The PDK used here is ASAP7 with modified .lib files: the timing, capacitance and power values were changed, while the .lef, .gds and wire RC files are unchanged. All results below are for the modified .lib, and differ from what the original PDK gives.

## src/rtl/instr_issue_ctrl.sv

```systemverilog
// -----------------------------------------------------------------------------
// instr_issue_ctrl
//
// Sequencing controller for a 32-entry instruction register that is used as a
// circular instruction queue. The register itself is plain storage
// (synchronous write on load_en, combinational read on read_pointer). This
// block owns all occupancy, pointer and flush bookkeeping. It also owns a
// registered issue stage that presents one instruction at a time to the
// execute unit.
//
// Ports
//   clk, reset        rising-edge clock; asynchronous active-high reset
//   flush             synchronous queue clear; overrides write and issue
//   wr_valid/ready    producer handshake
//   wr_opcode/op_a/b  producer instruction fields
//   load_en           register write enable
//   write_pointer     register write address
//   opcode/operand_*  register write data (wr_* passed through)
//   read_pointer      register read address
//   instruction_word  register read data, packed {opc, op_a, op_b}
//   iss_valid/ready   execute-unit handshake
//   iss_opcode/op_a/b issued instruction fields (registered)
//   count             entries stored in the register, excluding the issue stage
//   full, empty       decoded from count
//
// Optional feature (macro INSTR_ISSUE_CTRL_STATS_EN)
//   issued_cnt        saturating count of edges with iss_valid & iss_ready
//   stall_cnt         saturating count of edges with iss_valid & !iss_ready
//   Both counters are cleared by reset and by flush. When the macro is not
//   defined, these ports and their logic are absent.
// -----------------------------------------------------------------------------
module instr_issue_ctrl #(
  parameter int DEPTH  = 32,
  parameter int PTR_W  = 5,
  parameter int OPC_W  = 4,
  parameter int OPND_W = 32
) (
  input  logic                           clk,
  input  logic                           reset,
  input  logic                           flush,
  input  logic                           wr_valid,
  output logic                           wr_ready,
  input  logic        [OPC_W-1:0]        wr_opcode,
  input  logic signed [OPND_W-1:0]       wr_op_a,
  input  logic signed [OPND_W-1:0]       wr_op_b,
  output logic                           load_en,
  output logic        [PTR_W-1:0]        write_pointer,
  output logic        [OPC_W-1:0]        opcode,
  output logic signed [OPND_W-1:0]       operand_a,
  output logic signed [OPND_W-1:0]       operand_b,
  output logic        [PTR_W-1:0]        read_pointer,
  input  logic        [OPC_W+2*OPND_W-1:0] instruction_word,
  output logic                           iss_valid,
  input  logic                           iss_ready,
  output logic        [OPC_W-1:0]        iss_opcode,
  output logic signed [OPND_W-1:0]       iss_op_a,
  output logic signed [OPND_W-1:0]       iss_op_b,
  output logic        [PTR_W:0]          count,
  output logic                           full,
`ifdef INSTR_ISSUE_CTRL_STATS_EN
  output logic                           empty,
  output logic        [15:0]             issued_cnt,
  output logic        [15:0]             stall_cnt
`else
  output logic                           empty
`endif
);

  localparam int              IW       = OPC_W + 2 * OPND_W;
  localparam logic [PTR_W:0]  FULL_CNT = (PTR_W + 1)'(DEPTH);

  typedef enum logic {
    IDLE  = 1'b0,
    ISSUE = 1'b1
  } state_t;

  state_t                    state_q;
  state_t                    state_d;
  logic                      capture;
  logic        [PTR_W-1:0]   wr_ptr;
  logic        [PTR_W-1:0]   rd_ptr;

  // Read-data fields of the entry currently addressed by rd_ptr.
  logic        [OPC_W-1:0]   rd_opc;
  logic signed [OPND_W-1:0]  rd_op_a;
  logic signed [OPND_W-1:0]  rd_op_b;

  assign rd_opc  = instruction_word[IW-1 -: OPC_W];
  assign rd_op_a = $signed(instruction_word[2*OPND_W-1 -: OPND_W]);
  assign rd_op_b = $signed(instruction_word[OPND_W-1:0]);

  // ---- write side (combinational) ----
  // The write path looks only at full and flush, never at the read side, so
  // a full queue refuses a write even when a capture frees an entry that edge.
  assign full          = (count == FULL_CNT);
  assign empty         = (count == '0);
  assign wr_ready      = !full && !flush;
  assign load_en       = wr_valid && wr_ready;
  assign write_pointer = wr_ptr;
  assign opcode        = wr_opcode;
  assign operand_a     = wr_op_a;
  assign operand_b     = wr_op_b;
  assign read_pointer  = rd_ptr;
  assign iss_valid     = (state_q == ISSUE);

  // ---- issue-stage FSM: next state and capture decision ----
  always_comb begin
    state_d = state_q;
    capture = 1'b0;
    case (state_q)
      IDLE: begin
        if (!empty) begin
          capture = 1'b1;
          state_d = ISSUE;
        end
      end
      ISSUE: begin
        // A stalled stage holds; an accepted one refills in the same edge
        // when something is stored, so back-to-back issue has no bubble.
        if (iss_ready) begin
          if (!empty) begin
            capture = 1'b1;
          end else begin
            state_d = IDLE;
          end
        end
      end
      default: begin
        state_d = IDLE;
      end
    endcase
    if (flush) begin
      capture = 1'b0;
      state_d = IDLE;
    end
  end

  always_ff @(posedge clk or posedge reset) begin
    if (reset) begin
      state_q <= IDLE;
    end else begin
      state_q <= state_d;
    end
  end

  // ---- pointer and occupancy bookkeeping ----
  // Pointers wrap by natural PTR_W overflow (DEPTH is a power of two).
  always_ff @(posedge clk or posedge reset) begin
    if (reset) begin
      wr_ptr <= '0;
      rd_ptr <= '0;
      count  <= '0;
    end else if (flush) begin
      wr_ptr <= '0;
      rd_ptr <= '0;
      count  <= '0;
    end else begin
      if (load_en) begin
        wr_ptr <= wr_ptr + PTR_W'(1);
      end
      if (capture) begin
        rd_ptr <= rd_ptr + PTR_W'(1);
      end
      case ({load_en, capture})
        2'b10:   count <= count + (PTR_W + 1)'(1);
        2'b01:   count <= count - (PTR_W + 1)'(1);
        default: count <= count;
      endcase
    end
  end

  // ---- issue stage data register ----
  // Only a capture loads it, so it is naturally stable across stalls and
  // keeps its last contents across a flush.
  always_ff @(posedge clk or posedge reset) begin
    if (reset) begin
      iss_opcode <= '0;
      iss_op_a   <= '0;
      iss_op_b   <= '0;
    end else if (capture) begin
      iss_opcode <= rd_opc;
      iss_op_a   <= rd_op_a;
      iss_op_b   <= rd_op_b;
    end
  end

`ifdef INSTR_ISSUE_CTRL_STATS_EN
  function automatic logic [15:0] sat_inc(input logic [15:0] v);
    if (v == 16'hFFFF) begin
      return v;
    end
    return v + 16'd1;
  endfunction

  // ---- activity statistics ----
  always_ff @(posedge clk or posedge reset) begin
    if (reset) begin
      issued_cnt <= '0;
      stall_cnt  <= '0;
    end else if (flush) begin
      issued_cnt <= '0;
      stall_cnt  <= '0;
    end else begin
      if (iss_valid && iss_ready) begin
        issued_cnt <= sat_inc(issued_cnt);
      end
      if (iss_valid && !iss_ready) begin
        stall_cnt <= sat_inc(stall_cnt);
      end
    end
  end
`endif

endmodule

```

## config.mk

```make
export PLATFORM = asap7
export DESIGN_NAME = instr_issue_ctrl
export DESIGN_NICKNAME = d
export VERILOG_FILES = /design/src/rtl/instr_issue_ctrl.sv
export SDC_FILE = /design/constraint.sdc
export NUM_CORES = 1
export LEC_CHECK = 0
export BC_NLDM_LIB_FILES = /design/modified/asap7sc7p5t_AO_RVT_FF_nldm_211120.lib /design/modified/asap7sc7p5t_INVBUF_RVT_FF_nldm_220122.lib /design/modified/asap7sc7p5t_OA_RVT_FF_nldm_211120.lib /design/modified/asap7sc7p5t_SIMPLE_RVT_FF_nldm_211120.lib /design/modified/asap7sc7p5t_SEQ_RVT_FF_nldm_220123.lib
export BUFFER_PORTS_ARGS = -buffer_cell BUFx2_ASAP7_75t_R
export CAP_MARGIN = 30
export CORE_ASPECT_RATIO = 0.75
export CORE_MARGIN = 1.2
export CORE_UTILIZATION = 46
export CORNER = BC
export DETAILED_ROUTE_END_ITERATION = 7
export PLACE_DENSITY = 0.85
export SETUP_SLACK_MARGIN = 20.0
export SLEW_MARGIN = 15
export SYNTH_ARGS = -nofsm -noshare
export SYNTH_HDL_FRONTEND = slang
export SYNTH_SLANG_ARGS = --single-unit
```

## constraint.sdc

```tcl
# times in ps, capacitances in fF
create_clock -name clk -period 430 [get_ports clk]
set_input_delay 21.5 -clock clk [delete_from_list [all_inputs] [get_ports clk]]
set_output_delay 21.5 -clock clk [all_outputs]
set_load 5 [all_outputs]
```

## asap7_excerpts/config.mk

```make
# Excerpt of asap7/config.mk
# The design's config.mk overrides what is set with ?=.
export DONT_USE_CELLS          = *x1p*_ASAP7* *xp*_ASAP7*
export DONT_USE_CELLS          += SDF* ICG*
export IO_PLACER_H             ?= M4
export IO_PLACER_V             ?= M5
export MIN_ROUTING_LAYER       ?= M2
export MIN_CLK_ROUTING_LAYER   ?= M4
export MAX_ROUTING_LAYER       ?= M7
```

## asap7_excerpts/tech.lef

```lef
# Excerpt of asap7/lef/asap7_tech_1x_201209.lef
LAYER M1
  TYPE ROUTING ;
  DIRECTION VERTICAL ;
  PITCH 0.036 ;
  WIDTH 0.018 ;
END M1
LAYER M2
  TYPE ROUTING ;
  DIRECTION HORIZONTAL ;
  WIDTH 0.018 ;
  PITCH 0.045 0.036 ;
END M2
LAYER M3
  TYPE ROUTING ;
  DIRECTION VERTICAL ;
  PITCH 0.036 ;
  WIDTH 0.018 ;
END M3
LAYER M4
  TYPE ROUTING ;
  DIRECTION HORIZONTAL ;
  PITCH 0.048 ;
  WIDTH 0.024 ;
END M4
LAYER M5
  TYPE ROUTING ;
  DIRECTION VERTICAL ;
  PITCH 0.048 ;
  WIDTH 0.024 ;
END M5
LAYER M6
  TYPE ROUTING ;
  DIRECTION HORIZONTAL ;
  PITCH 0.064 ;
  WIDTH 0.032 ;
END M6
LAYER M7
  TYPE ROUTING ;
  DIRECTION VERTICAL ;
  PITCH 0.064 ;
  WIDTH 0.032 ;
  TYPE ROUTING ;
  DIRECTION VERTICAL ;
END M7
# Excerpt of asap7/lef/asap7sc7p5t_28_R_1x_220121a.lef
SITE asap7sc7p5t
  CLASS CORE ;
  SIZE 0.054 BY 0.270 ;
END asap7sc7p5t
```

## asap7_excerpts/setRC.tcl

```tcl
# Excerpt of asap7/setRC.tcl
# kohm/um and fF/um, for estimates until the routed wires are extracted.
set_layer_rc -layer M2 -resistance 4.62311E-02 -capacitance 1.84542E-01
set_layer_rc -layer M3 -resistance 3.63251E-02 -capacitance 1.53955E-01
set_layer_rc -layer M4 -resistance 2.03083E-02 -capacitance 1.89434E-01
set_layer_rc -layer M5 -resistance 1.93005E-02 -capacitance 1.71593E-01
set_layer_rc -layer M6 -resistance 1.18619E-02 -capacitance 1.76146E-01
set_layer_rc -layer M7 -resistance 1.25311E-02 -capacitance 1.47030E-01
set_wire_rc -signal -resistance 3.23151E-02 -capacitance 1.73323E-01
set_wire_rc -clock -resistance 5.13971E-02 -capacitance 1.44549E-01
```

## asap7_excerpts/modified/cells.lib

```liberty
/* Modified .lib (not the original ASAP7 values) */
/* An excerpt, not the whole library; the values are the modified ones that the flow read. Cells:
   for some kinds of gate, the type with the most total area after synthesis of run 1. It also
   covers part of the worst setup path after layout of run 1. Delay tables are given for some arcs
   of that path, cut to the rows and columns near its slews and loads. Of an arc's conditions, only
   those that set its delay on the path are kept. The other tables are samples, cut to their first
   index points. Units and nominal conditions, the same in each file, are given once. Other cells,
   attributes and tables are omitted. */
/* /design/modified/asap7sc7p5t_AO_RVT_FF_nldm_211120.lib (modified) */
library (asap7sc7p5t_AO_RVT_FF_nldm_211120) {
  delay_model : table_lookup;
  capacitive_load_unit (1,ff);
  leakage_power_unit : "1pW";
  time_unit : "1ps";
  voltage_unit : "1V";
  nom_voltage : 0.77;
  lu_table_template (delay_template_7x7_x1) {
    variable_1 : input_net_transition;
    variable_2 : total_output_net_capacitance;
  }
  cell (AO21x1_ASAP7_75t_R) {
    area : 0.08748;
    leakage_power () {
      value : 73.8136;
    }
    pin (Y) {
      direction : output;
      function : "(A1 * A2) + (B)";
    }
    pin (A1) {
      direction : input;
      capacitance : 0.700609;
    }
    pin (A2) {
      direction : input;
      capacitance : 0.716615;
    }
    pin (B) {
      direction : input;
      capacitance : 0.716943;
    }
  }
  cell (AOI211x1_ASAP7_75t_R) {
    area : 0.17496;
    pin (Y) {
      direction : output;
      function : "(!A1 * !B * !C) + (!A2 * !B * !C)";
      timing () {
        related_pin : "A2";
        timing_sense : negative_unate;
        timing_type : combinational;
        cell_fall (delay_template_7x7_x1) {
          index_1 ("20, 40, 80");
          index_2 ("0.72, 1.44, 2.88");
          values ( \
            "25.3584, 30.1925, 39.6791", \
            "32.4218, 38.6345, 49.3649", \
            "41.9402, 49.8766, 63.4707" \
          );
        }
      }
    }
    pin (A1) {
      direction : input;
      capacitance : 1.03482;
    }
    pin (A2) {
      direction : input;
      capacitance : 1.12661;
    }
    pin (B) {
      direction : input;
      capacitance : 1.10183;
    }
    pin (C) {
      direction : input;
      capacitance : 1.19744;
    }
  }
}
/* /design/modified/asap7sc7p5t_INVBUF_RVT_FF_nldm_220122.lib (modified) */
library (asap7sc7p5t_INVBUF_RVT_FF_nldm_211120) {
  lu_table_template (delay_template_7x7_x1) {
    variable_1 : input_net_transition;
    variable_2 : total_output_net_capacitance;
  }
  power_lut_template (power_template_7x7_x1) {
    variable_1 : input_transition_time;
    variable_2 : total_output_net_capacitance;
  }
  cell (BUFx2_ASAP7_75t_R) {
    area : 0.0729;
    leakage_power () {
      value : 103.505;
    }
    pin (Y) {
      direction : output;
      function : "A";
      timing () {
        related_pin : "A";
        timing_sense : positive_unate;
        timing_type : combinational;
        cell_rise (delay_template_7x7_x1) {
          index_1 ("5, 10");
          index_2 ("1.44, 2.88");
          values ( \
            "11.678, 13.7827", \
            "13.0813, 15.1805" \
          );
        }
      }
      internal_power () {
        related_pin : "A";
        rise_power (power_template_7x7_x1) {
          index_1 ("5, 10");
          index_2 ("1.44, 2.88, 5.76");
          values ( \
            "0.410059, 0.428772, 0.448634", \
            "0.397785, 0.414079, 0.432987" \
          );
        }
      }
    }
    pin (A) {
      direction : input;
      capacitance : 0.68668;
    }
  }
  cell (INVx1_ASAP7_75t_R) {
    area : 0.04374;
    leakage_power () {
      value : 39.1394;
    }
    pin (Y) {
      direction : output;
      function : "!A";
      timing () {
        related_pin : "A";
        timing_sense : negative_unate;
        timing_type : combinational;
        cell_rise (delay_template_7x7_x1) {
          index_1 ("40, 80");
          index_2 ("1.44, 2.88");
          values ( \
            "17.848, 24.8712", \
            "24.1166, 33.4788" \
          );
        }
      }
    }
    pin (A) {
      direction : input;
      capacitance : 0.772599;
    }
  }
}
/* /design/modified/asap7sc7p5t_OA_RVT_FF_nldm_211120.lib (modified) */
library (asap7sc7p5t_OA_RVT_FF_nldm_211120) {
  lu_table_template (delay_template_7x7_x1) {
    variable_1 : input_net_transition;
    variable_2 : total_output_net_capacitance;
  }
  power_lut_template (power_template_7x7_x1) {
    variable_1 : input_transition_time;
    variable_2 : total_output_net_capacitance;
  }
  cell (OA21x2_ASAP7_75t_R) {
    area : 0.10206;
    leakage_power () {
      value : 78.1394;
    }
    pin (Y) {
      direction : output;
      function : "(A1 * B) + (A2 * B)";
      internal_power () {
        related_pin : "B";
        when : "(!A1 * A2)";
        rise_power (power_template_7x7_x1) {
          index_1 ("5, 10, 20");
          index_2 ("1.44, 2.88");
          values ( \
            "0.276375, 0.289165", \
            "0.268865, 0.280806", \
            "0.262811, 0.271356" \
          );
        }
      }
    }
    pin (A1) {
      direction : input;
      capacitance : 0.60599;
    }
    pin (A2) {
      direction : input;
      capacitance : 0.63552;
    }
    pin (B) {
      direction : input;
      capacitance : 0.623595;
    }
  }
  cell (OAI22x1_ASAP7_75t_R) {
    area : 0.1458;
    pin (Y) {
      direction : output;
      function : "(!A1 * !A2) + (!B1 * !B2)";
      timing () {
        related_pin : "A2";
        timing_sense : negative_unate;
        timing_type : combinational;
        when : "(!A1 * B1 * !B2)";
        cell_fall (delay_template_7x7_x1) {
          index_1 ("5, 10, 20");
          index_2 ("1.44, 2.88");
          values ( \
            "8.12002, 10.9729", \
            "9.51644, 12.3545", \
            "11.8409, 15.1851" \
          );
        }
      }
    }
    pin (A1) {
      direction : input;
      capacitance : 1.17369;
    }
    pin (A2) {
      direction : input;
      capacitance : 1.30849;
    }
    pin (B1) {
      direction : input;
      capacitance : 1.0823;
    }
    pin (B2) {
      direction : input;
      capacitance : 1.22427;
    }
  }
}
/* /design/modified/asap7sc7p5t_SIMPLE_RVT_FF_nldm_211120.lib (modified) */
library (asap7sc7p5t_SIMPLE_RVT_FF_nldm_250407) {
  lu_table_template (delay_template_7x7) {
    variable_1 : input_net_transition;
    variable_2 : total_output_net_capacitance;
  }
  cell (AND2x2_ASAP7_75t_R) {
    area : 0.08748;
    cell_leakage_power : 117.892;
    leakage_power () {
      value : 117.892;
    }
    pin (Y) {
      direction : output;
      function : "(A * B)";
    }
    pin (A) {
      direction : input;
      capacitance : 0.593803;
    }
    pin (B) {
      direction : input;
      capacitance : 0.605862;
    }
  }
  cell (AND2x4_ASAP7_75t_R) {
    area : 0.1458;
    pin (Y) {
      direction : output;
      function : "(A * B)";
      timing () {
        related_pin : "B";
        timing_sense : positive_unate;
        timing_type : combinational;
        cell_fall (delay_template_7x7) {
          index_1 ("40, 80");
          index_2 ("2.88, 5.76");
          values ( \
            "29.0151, 31.9842", \
            "37.3704, 40.5696" \
          );
        }
      }
    }
    pin (A) {
      direction : input;
      capacitance : 1.1847;
    }
    pin (B) {
      direction : input;
      capacitance : 1.14166;
    }
  }
  cell (FAx1_ASAP7_75t_R) {
    area : 0.20412;
    cell_leakage_power : 106.164;
    leakage_power () {
      value : 106.164;
    }
    pin (CON) {
      direction : output;
      function : "(!A * !B) + (!A * !CI) + (!B * !CI)";
      timing () {
        related_pin : "CI";
        timing_sense : negative_unate;
        timing_type : combinational;
        when : "(A * !B)";
        cell_fall (delay_template_7x7) {
          index_1 ("10, 20");
          index_2 ("1.44, 2.88, 5.76, 11.52");
          values ( \
            "17.8279, 24.702, 38.2505, 65.1829", \
            "21.2818, 28.1747, 41.7685, 68.7502" \
          );
        }
      }
    }
    pin (SN) {
      direction : output;
      function : "(A * B * !CI) + (A * !B * CI) + (!A * B * CI) + (!A * !B * !CI)";
    }
    pin (A) {
      direction : input;
      capacitance : 2.4928;
    }
    pin (B) {
      direction : input;
      capacitance : 2.73522;
    }
    pin (CI) {
      direction : input;
      capacitance : 2.01457;
    }
  }
  cell (NAND2x1_ASAP7_75t_R) {
    area : 0.08748;
    cell_leakage_power : 94.9296;
    leakage_power () {
      value : 94.9296;
    }
    pin (Y) {
      direction : output;
      function : "(!A) + (!B)";
    }
    pin (A) {
      direction : input;
      capacitance : 1.33794;
    }
    pin (B) {
      direction : input;
      capacitance : 1.33988;
    }
  }
  cell (NAND3x1_ASAP7_75t_R) {
    area : 0.16038;
    pin (Y) {
      direction : output;
      function : "(!A) + (!B) + (!C)";
      timing () {
        related_pin : "B";
        timing_sense : negative_unate;
        timing_type : combinational;
        cell_rise (delay_template_7x7) {
          index_1 ("5, 10, 20, 40");
          index_2 ("0.72, 1.44");
          values ( \
            "12.737, 15.5222", \
            "14.8593, 17.667", \
            "19.0875, 22.2003", \
            "25.3802, 29.3776" \
          );
        }
      }
    }
    pin (A) {
      direction : input;
      capacitance : 1.76164;
    }
    pin (B) {
      direction : input;
      capacitance : 1.71363;
    }
    pin (C) {
      direction : input;
      capacitance : 1.65343;
    }
  }
  cell (NOR2x1_ASAP7_75t_R) {
    area : 0.08748;
    cell_leakage_power : 61.4697;
    leakage_power () {
      value : 61.4697;
    }
    pin (Y) {
      direction : output;
      function : "(!A * !B)";
      timing () {
        related_pin : "A";
        timing_sense : negative_unate;
        timing_type : combinational;
        cell_rise (delay_template_7x7) {
          index_1 ("5, 10, 20");
          index_2 ("0.72, 1.44");
          values ( \
            "10.228, 13.0756", \
            "12.0652, 15.0037", \
            "14.432, 17.9356" \
          );
        }
      }
    }
    pin (A) {
      direction : input;
      capacitance : 0.904235;
    }
    pin (B) {
      direction : input;
      capacitance : 0.916478;
    }
  }
  cell (OR2x2_ASAP7_75t_R) {
    area : 0.08748;
    cell_leakage_power : 100.391;
    leakage_power () {
      value : 100.391;
    }
    pin (Y) {
      direction : output;
      function : "(A) + (B)";
    }
    pin (A) {
      direction : input;
      capacitance : 0.510966;
    }
    pin (B) {
      direction : input;
      capacitance : 0.509117;
    }
  }
  cell (OR4x1_ASAP7_75t_R) {
    area : 0.10206;
    pin (Y) {
      direction : output;
      function : "(A) + (B) + (C) + (D)";
      timing () {
        related_pin : "D";
        timing_sense : positive_unate;
        timing_type : combinational;
        cell_fall (delay_template_7x7) {
          index_1 ("20, 40");
          index_2 ("1.44, 2.88, 5.76");
          values ( \
            "29.129, 33.5957, 41.1088", \
            "31.4449, 35.976, 43.5532" \
          );
        }
      }
    }
    pin (A) {
      direction : input;
      capacitance : 0.584668;
    }
    pin (B) {
      direction : input;
      capacitance : 0.546144;
    }
    pin (C) {
      direction : input;
      capacitance : 0.544977;
    }
    pin (D) {
      direction : input;
      capacitance : 0.561094;
    }
  }
  cell (TIEHIx1_ASAP7_75t_R) {
    area : 0.04374;
    cell_leakage_power : 0.994573;
    leakage_power () {
      value : 0.994573;
    }
    pin (H) {
      direction : output;
      function : "1";
    }
  }
  cell (XNOR2x2_ASAP7_75t_R) {
    area : 0.16038;
    cell_leakage_power : 172.889;
    leakage_power () {
      value : 172.889;
    }
    pin (Y) {
      direction : output;
      function : "(A * B) + (!A * !B)";
      timing () {
        related_pin : "A";
        timing_sense : non_unate;
        timing_type : combinational;
        cell_rise (delay_template_7x7) {
          index_1 ("5, 10");
          index_2 ("1.44, 2.88, 5.76");
          values ( \
            "26.3338, 29.2134, 34.3833", \
            "27.8012, 30.6876, 35.8524" \
          );
        }
      }
    }
    pin (A) {
      direction : input;
      capacitance : 1.27704;
    }
    pin (B) {
      direction : input;
      capacitance : 1.19692;
    }
  }
}
/* /design/modified/asap7sc7p5t_SEQ_RVT_FF_nldm_220123.lib (modified) */
library (asap7sc7p5t_SEQ_RVT_FF_nldm_220123) {
  lu_table_template (delay_template_7x7) {
    variable_1 : input_net_transition;
    variable_2 : total_output_net_capacitance;
  }
  power_lut_template (passive_power_template_7x1) {
    variable_1 : input_transition_time;
  }
  cell (DFFASRHQNx1_ASAP7_75t_R) {
    area : 0.37908;
    leakage_power () {
      value : 186.858;
    }
    pin (QN) {
      direction : output;
      function : "IQN";
      timing () {
        related_pin : "CLK";
        timing_sense : non_unate;
        timing_type : rising_edge;
        cell_rise (delay_template_7x7) {
          index_1 ("5, 10, 20, 40");
          index_2 ("5.76, 11.52");
          values ( \
            "75.5776, 97.8026", \
            "77.6377, 99.9127", \
            "81.2971, 103.564", \
            "86.5994, 108.857" \
          );
        }
      }
    }
    pin (CLK) {
      direction : input;
      capacitance : 0.457868;
      internal_power () {
        when : "(!D * !RESETN * !SETN * !QN)";
        rise_power (passive_power_template_7x1) {
          index_1 ("5, 10, 20");
          values ( \
            "0.424815, 0.418668, 0.412714" \
          );
        }
      }
    }
    pin (D) {
      direction : input;
      capacitance : 0.56732;
    }
    pin (RESETN) {
      direction : input;
      capacitance : 0.730647;
    }
    pin (SETN) {
      direction : input;
      capacitance : 1.05966;
    }
    ff (IQN,IQNN) {
      clear : "!SETN";
      clocked_on : "CLK";
      next_state : "!D";
      preset : "!RESETN";
    }
  }
}
```

# results with the modified .lib
# Yosys cells after proc, flatten, opt, wreduce, memory -nomap -nowiden
# Index checks and enable logic that the tools add are counted.
[totals]
regBits = 85
input_bits = 141
[op_classes]
add_sub_neg = 4
eq_ne = 3
n_mux = 13
n_bitwise = 1
n_reduce_logical = 8
[ops]
columns = ["op", "count"]
rows = [
  ["two-way mux 5 bit", 4],
  ["case mux 6 bit (2 select lines)", 1],
  ["adder 5 x 1 -> 5 bit, second input constant", 2],
  ["adder 6 x 1 -> 6 bit, second input constant", 1],
  ["== test 6 bit, second input constant", 1],
  ["logical NOT 6 bit", 1],
  ["two-way mux 6 bit", 1],
  ["subtractor 6 x 1 -> 6 bit, second input constant", 1],
  ["two-way mux 1 bit", 5],
  ["case mux 1 bit (2 select lines)", 2],
  ["nonzero test 2 bit", 2],
  ["nonzero test 3 bit", 1],
  ["== test 2 x 1 -> 1 bit, second input constant", 1],
  ["== test 2 bit, second input constant", 1],
  ["logical AND 1 bit", 2],
  ["logical NOT 1 bit", 2],
  ["inverter 1 bit", 1],
]

# Logic depth before layout (Yosys ltp)
# Gate-level depths: netlist of run 1.
[depth]
word_depth = 8
depth_mapped = 11

# Worst setup path after synthesis of run 1
# Ideal clock, no wire load.
[synth_path]
path_kind = "flip-flop to flip-flop"
from = "register count[1]"
to = "register count[4]"
setup_ps = 21.2
arrival_ps = 389.2
path_slack_ps = 19.6
path_stages_with_launch = 11
n_path_buf = 0
path_cell_list = "DFFASRHQNx1 > AND5x2 > AOI211x1 > AND2x4 > INVx3 > FAx1 > INVx1 > AND2x2 > OAI22x1 > OR4x1 > NAND3x1"
[synth_via]
elab_chain_len = 8
[synth_rtl]
columns = ["element", "line", "source"]
rows = [
  ["from (decl)", "58", "output logic [PTR_W:0] count,"],
  ["from (signal assigned)", "165", "2'b10: count <= count + (PTR_W + 1)'(1);"],
  ["from (signal assigned)", "166", "2'b01: count <= count - (PTR_W + 1)'(1);"],
  ["from (signal assigned)", "167", "default: count <= count;"],
  ["logical NOT 6 bit", "96", "assign empty = (count == '0);"],
  ["two-way mux 1 bit", "112, 121", ""],
  ["two-way mux 1 bit", "120", "if (iss_ready) begin"],
  ["case mux 1 bit (2 select lines)", "110", "case (state_q)"],
  ["two-way mux 1 bit", "132", "if (flush) begin"],
  ["== test 2 x 1 -> 1 bit / == test 2 bit (equally long branches)", "164", "case ({load_en, capture})"],
  ["case mux 6 bit (2 select lines)", "164", ""],
  ["two-way mux 6 bit", "153", "end else if (flush) begin"],
]
# Several ways; a longest one is shown, not always the timed one.
# A chain may end at the register's enable or synchronous reset.

# Worst setup path in the final report of run 1
[layout_path]
from = "register count[3]"
to = "register count[4]"
# The elaborated chain is that of the path after synthesis.

# Use of the excerpt's cells after synthesis of run 1
[synth_cell_usage]
columns = ["cell", "count", "total_area_um2"]
rows = [
  ["DFFASRHQNx1", 85, 32.222],
  ["OA21x2", 72, 7.348],
  ["BUFx2", 86, 6.269],
  ["OR2x2", 70, 6.124],
  ["INVx1", 93, 4.068],
  ["AND2x2", 10, 0.875],
  ["AO21x1", 10, 0.875],
  ["NAND2x1", 9, 0.787],
  ["OR4x1", 7, 0.714],
  ["AOI211x1", 2, 0.350],
  ["NOR2x1", 4, 0.350],
  ["XNOR2x2", 2, 0.321],
  ["FAx1", 1, 0.204],
  ["NAND3x1", 1, 0.160],
  ["AND2x4", 1, 0.146],
  ["OAI22x1", 1, 0.146],
  ["TIEHIx1", 1, 0.044],
  ["types not in the excerpt (17)", 32, 3.601],
  ["all cells", 487, 64.604],
]

# Slew, load and delay along the final worst setup path of run 1
# With extracted wires. A load is pins plus wire; the timer also models wire resistance, so a delay can differ from the table's value at that load.
[layout_launch]
path_kind = "flip-flop to flip-flop"
launch_clk_at_ps = 43.8
[layout_path_arcs]
columns = ["cell", "pins", "edges", "input_wire_delay_ps", "input_transition_ps", "fanout", "load_fF", "arc_delay_ps", "t_out_ps"]
rows = [
  ["DFFASRHQNx1", "CLK -> QN", "rise -> rise", 0.0, 16.7, 7, 6.62, 82.7, 126.5],
  ["AND5x2", "D -> Y", "rise -> rise", 1.6, 67.7, 5, 5.36, 53.5, 181.6],
  ["AOI211x1", "A2 -> Y", "rise -> fall", 0.4, 31.1, 2, 2.40, 41.6, 223.6],
  ["AND2x4", "B -> Y", "fall -> fall", 0.3, 56.1, 3, 5.36, 34.5, 258.4],
  ["INVx3", "A -> Y", "fall -> rise", 1.3, 16.0, 4, 4.99, 12.5, 272.2],
  ["FAx1", "CI -> CON", "rise -> fall", 0.4, 16.7, 5, 5.24, 38.0, 310.7],
  ["INVx1", "A -> Y", "fall -> rise", 0.3, 66.8, 3, 2.06, 25.7, 336.7],
  ["AND2x2", "B -> Y", "rise -> rise", 0.1, 32.0, 1, 1.55, 26.6, 363.3],
  ["OAI22x1", "A2 -> Y", "rise -> fall", 0.2, 12.5, 2, 2.45, 12.1, 375.7],
  ["OR4x1", "D -> Y", "fall -> fall", 0.2, 21.0, 1, 1.95, 30.7, 406.6],
  ["NAND3x1", "B -> Y", "fall -> rise", 0.2, 16.2, 1, 0.65, 17.2, 424.0],
]
[layout_path_end]
arrival_ps = 424.1
required_time_ps = 457.3
path_slack_ps = 33.3

# results with the modified .lib
==> metrics.yaml, run 1 <==
status: "completed"
timing.final.ws_setup_ps: 33.3
finish.cell_count_without_fillers: 812
maxSlewViolCount: 0
timing.final.hold_violations: 0
synth-xor-area-share_pct: 0.497
simple_gate_fraction_of_synth_area_pct: 16.8
globalplace.congestion: 0.533
max_freq_mhz: 2520
holdCritStartpoint: "iss_ready"
finish.net_count: 875
dp.cells: 726
total_leakage_power_nw: 44.9
pin_count_of_the_biggest_net_entering_global_routing: 78
yosysMostFrequentCell: "INVx1"
drive_above_1_share_pct: 56.9
std_cell_rows: 37
worst_min_delay_path_class: "primary input to flop"
setup.worst_path.class: "flop to flop"
cp_data_arrival_time_ps: 424
yosysSeqAreaShare_pct: 49.9
dominantRegCellSynth: "DFFASRHQNx1"
worstSetupEndpointType: "flop"
cts_tree: "built"
die_h_um: 12.7
tightest_slew_ps: 205
drt_iter0_drc: 127
fraction_of_registers_with_async_set_or_reset_after_synthesis_pct: 100
finalClockSkew_ps: 2.48
power_per_cell_area_nw_per_um2: 26400
synth_adder_area_share_pct: 0.316
via_per_inst: 6.12
synth.distinct_cells: 34
synthesis.instances: 487
grt_setup_unrepaired: "false"
gr-total-overflow: 0
cts-root-buf: "BUFx4"
starting_utilization_of_the_core_area_pct: 47.5
path_delay_family: "simple AND/OR/NAND/NOR gates"
place_hpwl_mm: 1.04
clk_latency_ps: 44
cts-buffers-inserted: 9
cts.reportedPaths.clkPinSlew_ps: 17
synth_area_per_cell_um2: 0.133
power.total_w: 0.00221
worst_path_max_delay_cell: "DFFASRHQNx1"
combined_buffer_and_inverter_count_along_the_critical_path: 2
number_of_cells_upsized_or_downsized_after_cts: 0
cts_htree_levels: 3
synth_largest_area_cell: "DFFASRHQNx1"
finalCriticalPeriod_ps: 397
vdd.ir_drop.worst_v: 0.00772
synth_largest_type_area_fraction_pct: 49.9
required_ps: 457
final_cell_area_um2: 83.8
number_of_max_cap_violations: 0
detailedRoute.firstPassIterationCount: 4
floorplan.io_pins: 298
totalNegativeSetupSlack_ps: 0
diode_insertion_count_for_antenna_repair: 0
die_span_in_x_um: 16.1
cts-hold-fix-buffers: 68
crit_fanout: 7
first_global_vias: 4830
ys_top_cells_by_area: "DFFASRHQNx1 (50%), OA21x2 (11%), BUFx2 (9.7%), OR2x2 (9.5%), INVx1 (6.3%)"
place_area_um2: 76.4
crit-reg2reg-launch: "count[3]"
grt_first_pass_wirelength_mm: 2.28
grt.total_usage_pct: 8.49
dp_slack_ps: 39.3
timing.critical_path.from_type: "flop"
synth.cells.most_frequent: "INVx1 (93), BUFx2 (86), DFFASRHQNx1 (85)"
ys_seq_elements: 85
cts_sinks: 85
drtAntennaViolNets: 0
via_count: 4966
startpoint: "count[3]"
design.core.area_um2: 136
max-slew-margin-rel_pct: 35.9
die_area_um2: 204
synth.yosys.warnings: 1
avgRoutedWirePerCell_um: 1.75
io_buffers: 161
fill_cells: 645
routed_wirelength_mm: 1.42
setup_viol_count_final: 0
synth_comb_area_leader: "simple AND/OR/NAND/NOR gates"
setup_buffers_after_cts: 0
syn_to_final_growth_pct: 29.8
synth-compound-area-share_pct: 15.9
residual_drc_count: 0
post-route-period-util_pct: 92.3
crit_path_cell_trace: "AND5x2 -> AOI211x1 -> AND2x4 -> INVx3 -> FAx1 -> INVx1 -> AND2x2 -> OAI22x1 -> OR4x1 -> NAND3x1"
clk_path_buf_depth: 2
max_stage_delay_ps: 83
total_standard_cell_area_after_synthesis_um2: 64.6
[per-stage QoR]
| step | hold WS [ps] | utilization, % |
|---|---|---|
| floorplan | 32.1 | - |
| global placement | 42.5 | 56.2 |
| detailed placement | 42.7 | 56.2 |
| CTS | 0.726 | 61.3 |
| global route | 0.154 | 61.7 |
| finish | 3.31 | 61.7 |
[report_power, final]
group | internal, W | switching (W)
combinational | 0.000652 | 0.000581
clock | 0.000187 | 0.000102
sequential | 0.000631 | 0.0000566
total | 0.00147 | 0.000739
[registers in the layout, indices dropped and copies added (netlist names)]
register and count:
iss_op_a 32, write_pointer 5, iss_valid 1, iss_opcode 4, iss_op_b 32, read_pointer 5
count 6
[final cells by class]
| cell class | count | area, um^2 | area share, % |
|---|---|---|---|
| clock buffers | 12 | 1.66 | 1.98 |
| clock inverters | 4 | 0.321 | 0.383 |
| inverters | 95 | 4.21 | 5.03 |
| multi-input cells | 218 | 21.7 | 25.8 |
| flip-flops and latches | 85 | 32.2 | 38.4 |
| well taps | 74 | 2.16 | 2.57 |
| tie cells | 85 | 3.72 | 4.43 |
| repair buffers | 239 | 17.9 | 21.4 |
[worst min-delay path: stages]
cell    delay (ps)
BUFx2           10
NOR2x1          14
OA21x2          19
[layout by cell type, fill, tap and decap left out, types with 7 or more instances in the layout]
| cell type | Yosys | final |
|---|---|---|
| OA21x2 | 72 | 72 |
| BUFx2 | 86 | 231 |
| TIEHIx1 | 1 | 85 |
| AND2x2 | 10 | 10 |
| BUFx3 | 1 | 8 |
| NAND2x1 | 9 | 9 |
| INVx1 | 93 | 92 |
| OR4x1 | 7 | 7 |
| AO21x1 | 10 | 10 |
| AND3x1 | 7 | 7 |
| OR2x2 | 70 | 70 |
| DFFASRHQNx1 | 85 | 85 |
| BUFx4 | 0 | 9 |
[cell families after synthesis]
logic type	Yosys count
compound gates	97
xor+xnor	2
fa+ha+maj	1
buf+inv	183
flops	85
other cells	1
simple gates	118
[routing by layer]
layer	wire [um]	global-route usage (%)	up-vias
M1	-	-	1832
M2	468	17.4	2523
M3	671	16.5	390
M4	164	3.54	177
M5	108	4.08	44
M6	8	0.631	0
M7	0	0	-
[final timing paths]
| kind | cells past startpoint | slack (ps) | to |
|---|---|---|---|
| worst min-delay path | 3 | 3 | iss_valid |
| min in group asynchronous | 2 | 11 | iss_op_b[11] |
| max in group asynchronous | 3 | 319 | iss_op_b[7] |
| worst min register to register | 1 | 59 | read_pointer[0] |
| worst max register to register | 10 | 33 | count[4] |
| worst max-delay path | 10 | 33 | count[4] |
Note: power is estimated with default switching activity, not from simulation.
==> run 2: changes to the inputs <==
--- a/config.mk
+++ b/config.mk
@@ -6,7 +6,7 @@
 export NUM_CORES = 1
 export LEC_CHECK = 0
 export BC_NLDM_LIB_FILES = /design/modified/asap7sc7p5t_AO_RVT_FF_nldm_211120.lib /design/modified/asap7sc7p5t_INVBUF_RVT_FF_nldm_220122.lib /design/modified/asap7sc7p5t_OA_RVT_FF_nldm_211120.lib /design/modified/asap7sc7p5t_SIMPLE_RVT_FF_nldm_211120.lib /design/modified/asap7sc7p5t_SEQ_RVT_FF_nldm_220123.lib
-export BUFFER_PORTS_ARGS = -buffer_cell BUFx2_ASAP7_75t_R
+export BUFFER_PORTS_ARGS = -buffer_cell BUFx3_ASAP7_75t_R
 export CAP_MARGIN = 30
 export CORE_ASPECT_RATIO = 0.75
 export CORE_MARGIN = 1.2
# results with the modified .lib
==> run 2 against run 1 <==
  * Register-to-register slack gained 3 ps
  * Sequential share of layout area decreased by 0.99 points
  * Global-route usage increased by 0.31 points
  * Total power rose by 5.1%
  * Clock-buffer cell count increased by 2
  * Clock power barely moved
  * Setup slack improved by 2.6 ps
  * Non-clock buffer count unchanged
  * Clock skew up 0.16 ps
  * Combinational power is 9% higher
  * Cell count unchanged
  * Critical path type unchanged
  * Largest cell class unchanged
  * Highest routed layer unchanged
==> metrics.yaml, run 2 (same netlist as run 1, synthesis figures left out) <==
finalCriticalPeriod_ps: 394
required_ps: 455
starting_utilization_of_the_core_area_pct: 47.5
timing.final.ws_setup_ps: 35.9
number_of_max_cap_violations: 0
status: "completed"
grt.total_usage_pct: 8.80
cts_sinks: 85
avgRoutedWirePerCell_um: 1.79
cts-hold-fix-buffers: 68
crit_fanout: 7
setup_viol_count_final: 0
mostFrequentLayoutCell: "BUFx3"
gr-total-overflow: 0
residual_drc_count: 0
die_h_um: 12.7
clk_path_buf_depth: 2
most-common-layout-cells: "BUFx3 (169), INVx1 (92), DFFASRHQNx1 (85), TIEHIx1 (85), OA21x2 (72)"
drtAntennaViolNets: 0
clk_latency_ps: 44
wl_m4_um: 151
worstSetupEndpointType: "flop"
largestRegisters: "iss_op_a (32), iss_op_b (32), count (6)"
cts-buffers-inserted: 9
place_hpwl_mm: 1.06
finalClockSkew_ps: 2.64
drive_above_1_share_pct: 56.9
diode_insertion_count_for_antenna_repair: 0
via_count: 4996
finish.net_count: 875
m3_wirelength_um: 683
max-slew-margin-rel_pct: 41.3
first_global_vias: 4905
cts_tree: "built"
number_of_cells_upsized_or_downsized_after_cts: 0
cts.reportedPaths.clkPinSlew_ps: 17
detail_route.wirelength.m2_um: 510
vdd.ir_drop.worst_v: 0.00710
holdCritStartpoint: "instruction_word[22]"
totalNegativeSetupSlack_ps: 0
cts-root-buf: "BUFx4"
pin_count_of_the_biggest_net_entering_global_routing: 78
die_span_in_x_um: 16.1
post-route-period-util_pct: 91.7
floorplan.io_pins: 298
design.core.area_um2: 136
std_cell_rows: 37
reg2reg_setup_slack_ps: 36
setup.worst_path.class: "flop to flop"
grt_setup_unrepaired: "false"
die_area_um2: 204
globalplace.congestion: 0.533
startpoint: "count[3]"
total_leakage_power_nw: 49.3
drt_iter0_drc: 126
fill_cells: 662
tightest_slew_ps: 188
timing.final.hold_violations: 0
io_buffers: 161
max_freq_mhz: 2540
seq_area_um2: 32.2
grt_first_pass_wirelength_mm: 2.34
cts_htree_levels: 3
cp_data_arrival_time_ps: 419
routed_wirelength_mm: 1.46
power_per_cell_area_nw_per_um2: 27000
setup_buffers_after_cts: 0
maxSlewViolCount: 0
multi_input_area_um2: 21.7
dp_slack_ps: 42.6
worst_min_delay_path_class: "primary input to flop"
syn_to_final_growth_pct: 33.2
detailedRoute.firstPassIterationCount: 4
via_per_inst: 6.15
crit-reg2reg-launch: "count[3]"
timing.critical_path.from_type: "flop"
## run 2: cell types whose count changed in the layout (fill, tap and decap cells not counted), moves of 2 or more
cell | before | now
BUFx2 | 231 | 70
BUFx24 | 2 | 0
INVx3 | 4 | 2
BUFx3 | 8 | 169
BUFx12 | 1 | 3
## run 2: path summary, 6_finish.rpt
check | endpoint | cells past startpoint
worst min register to register | read_pointer[0] | 1
worst min-delay path | iss_op_b[22] | 4
worst max register to register | count[4] | 10
worst max-delay path | count[4] | 10
min in group asynchronous | iss_op_b[11] | 2
max in group asynchronous | iss_op_a[22] | 3
## run 2: layer usage
metal / GRT usage (%) / part of all wire [%] / vias up
M1: - / - / 1832
M2: 18.8 / 35 / 2593
M3: 16.9 / 47 / 353
M4: 3.43 / 10 / 174
M5: 4.04 / 6.9 / 44
M6: 0.631 / 0.55 / 0
M7: 0 / 0 / -
## run 2: critical path: stages, from the launching register on
cell and delay, ps:
DFFASRHQNx1 80, AND5x2 53, AOI211x1 40, AND2x4 34
INVx3 12, FAx1 39, INVx1 27, AND2x2 27
OAI22x1 12, OR4x1 30, NAND3x1 18
## run 2: cell type report
type                    count  share of cell area [%]
tie cells                  85                    4.32
clock buffers              14                    2.10
inverters                  95                    4.90
repair buffers            239                    23.4
well taps                  74                    2.51
multi-input cells         218                    25.2
flip-flops and latches     85                    37.4
clock inverters             2                   0.186
## run 2: report_power, final
part           switching, W  internal (W)  leakage (nW)
clock network     0.0000967      0.000194          1.92
logic              0.000591      0.000751          37.4
registers         0.0000565      0.000631          9.93
## run 2: metrics by stage
step,util (%),hold WS (ps),area (um^2),std cells,total power [W]
after global routing,63.3,0.445,86.1,812,0.00238
after CTS,63.0,0.342,85.7,810,0.00231
after global placement,57.9,41.7,78.7,726,0.00199
after floorplan,-,32.1,68.3,571,0.00161
final,63.3,3.21,86.1,812,0.00232
after detailed placement,57.9,42.0,78.7,726,0.00200
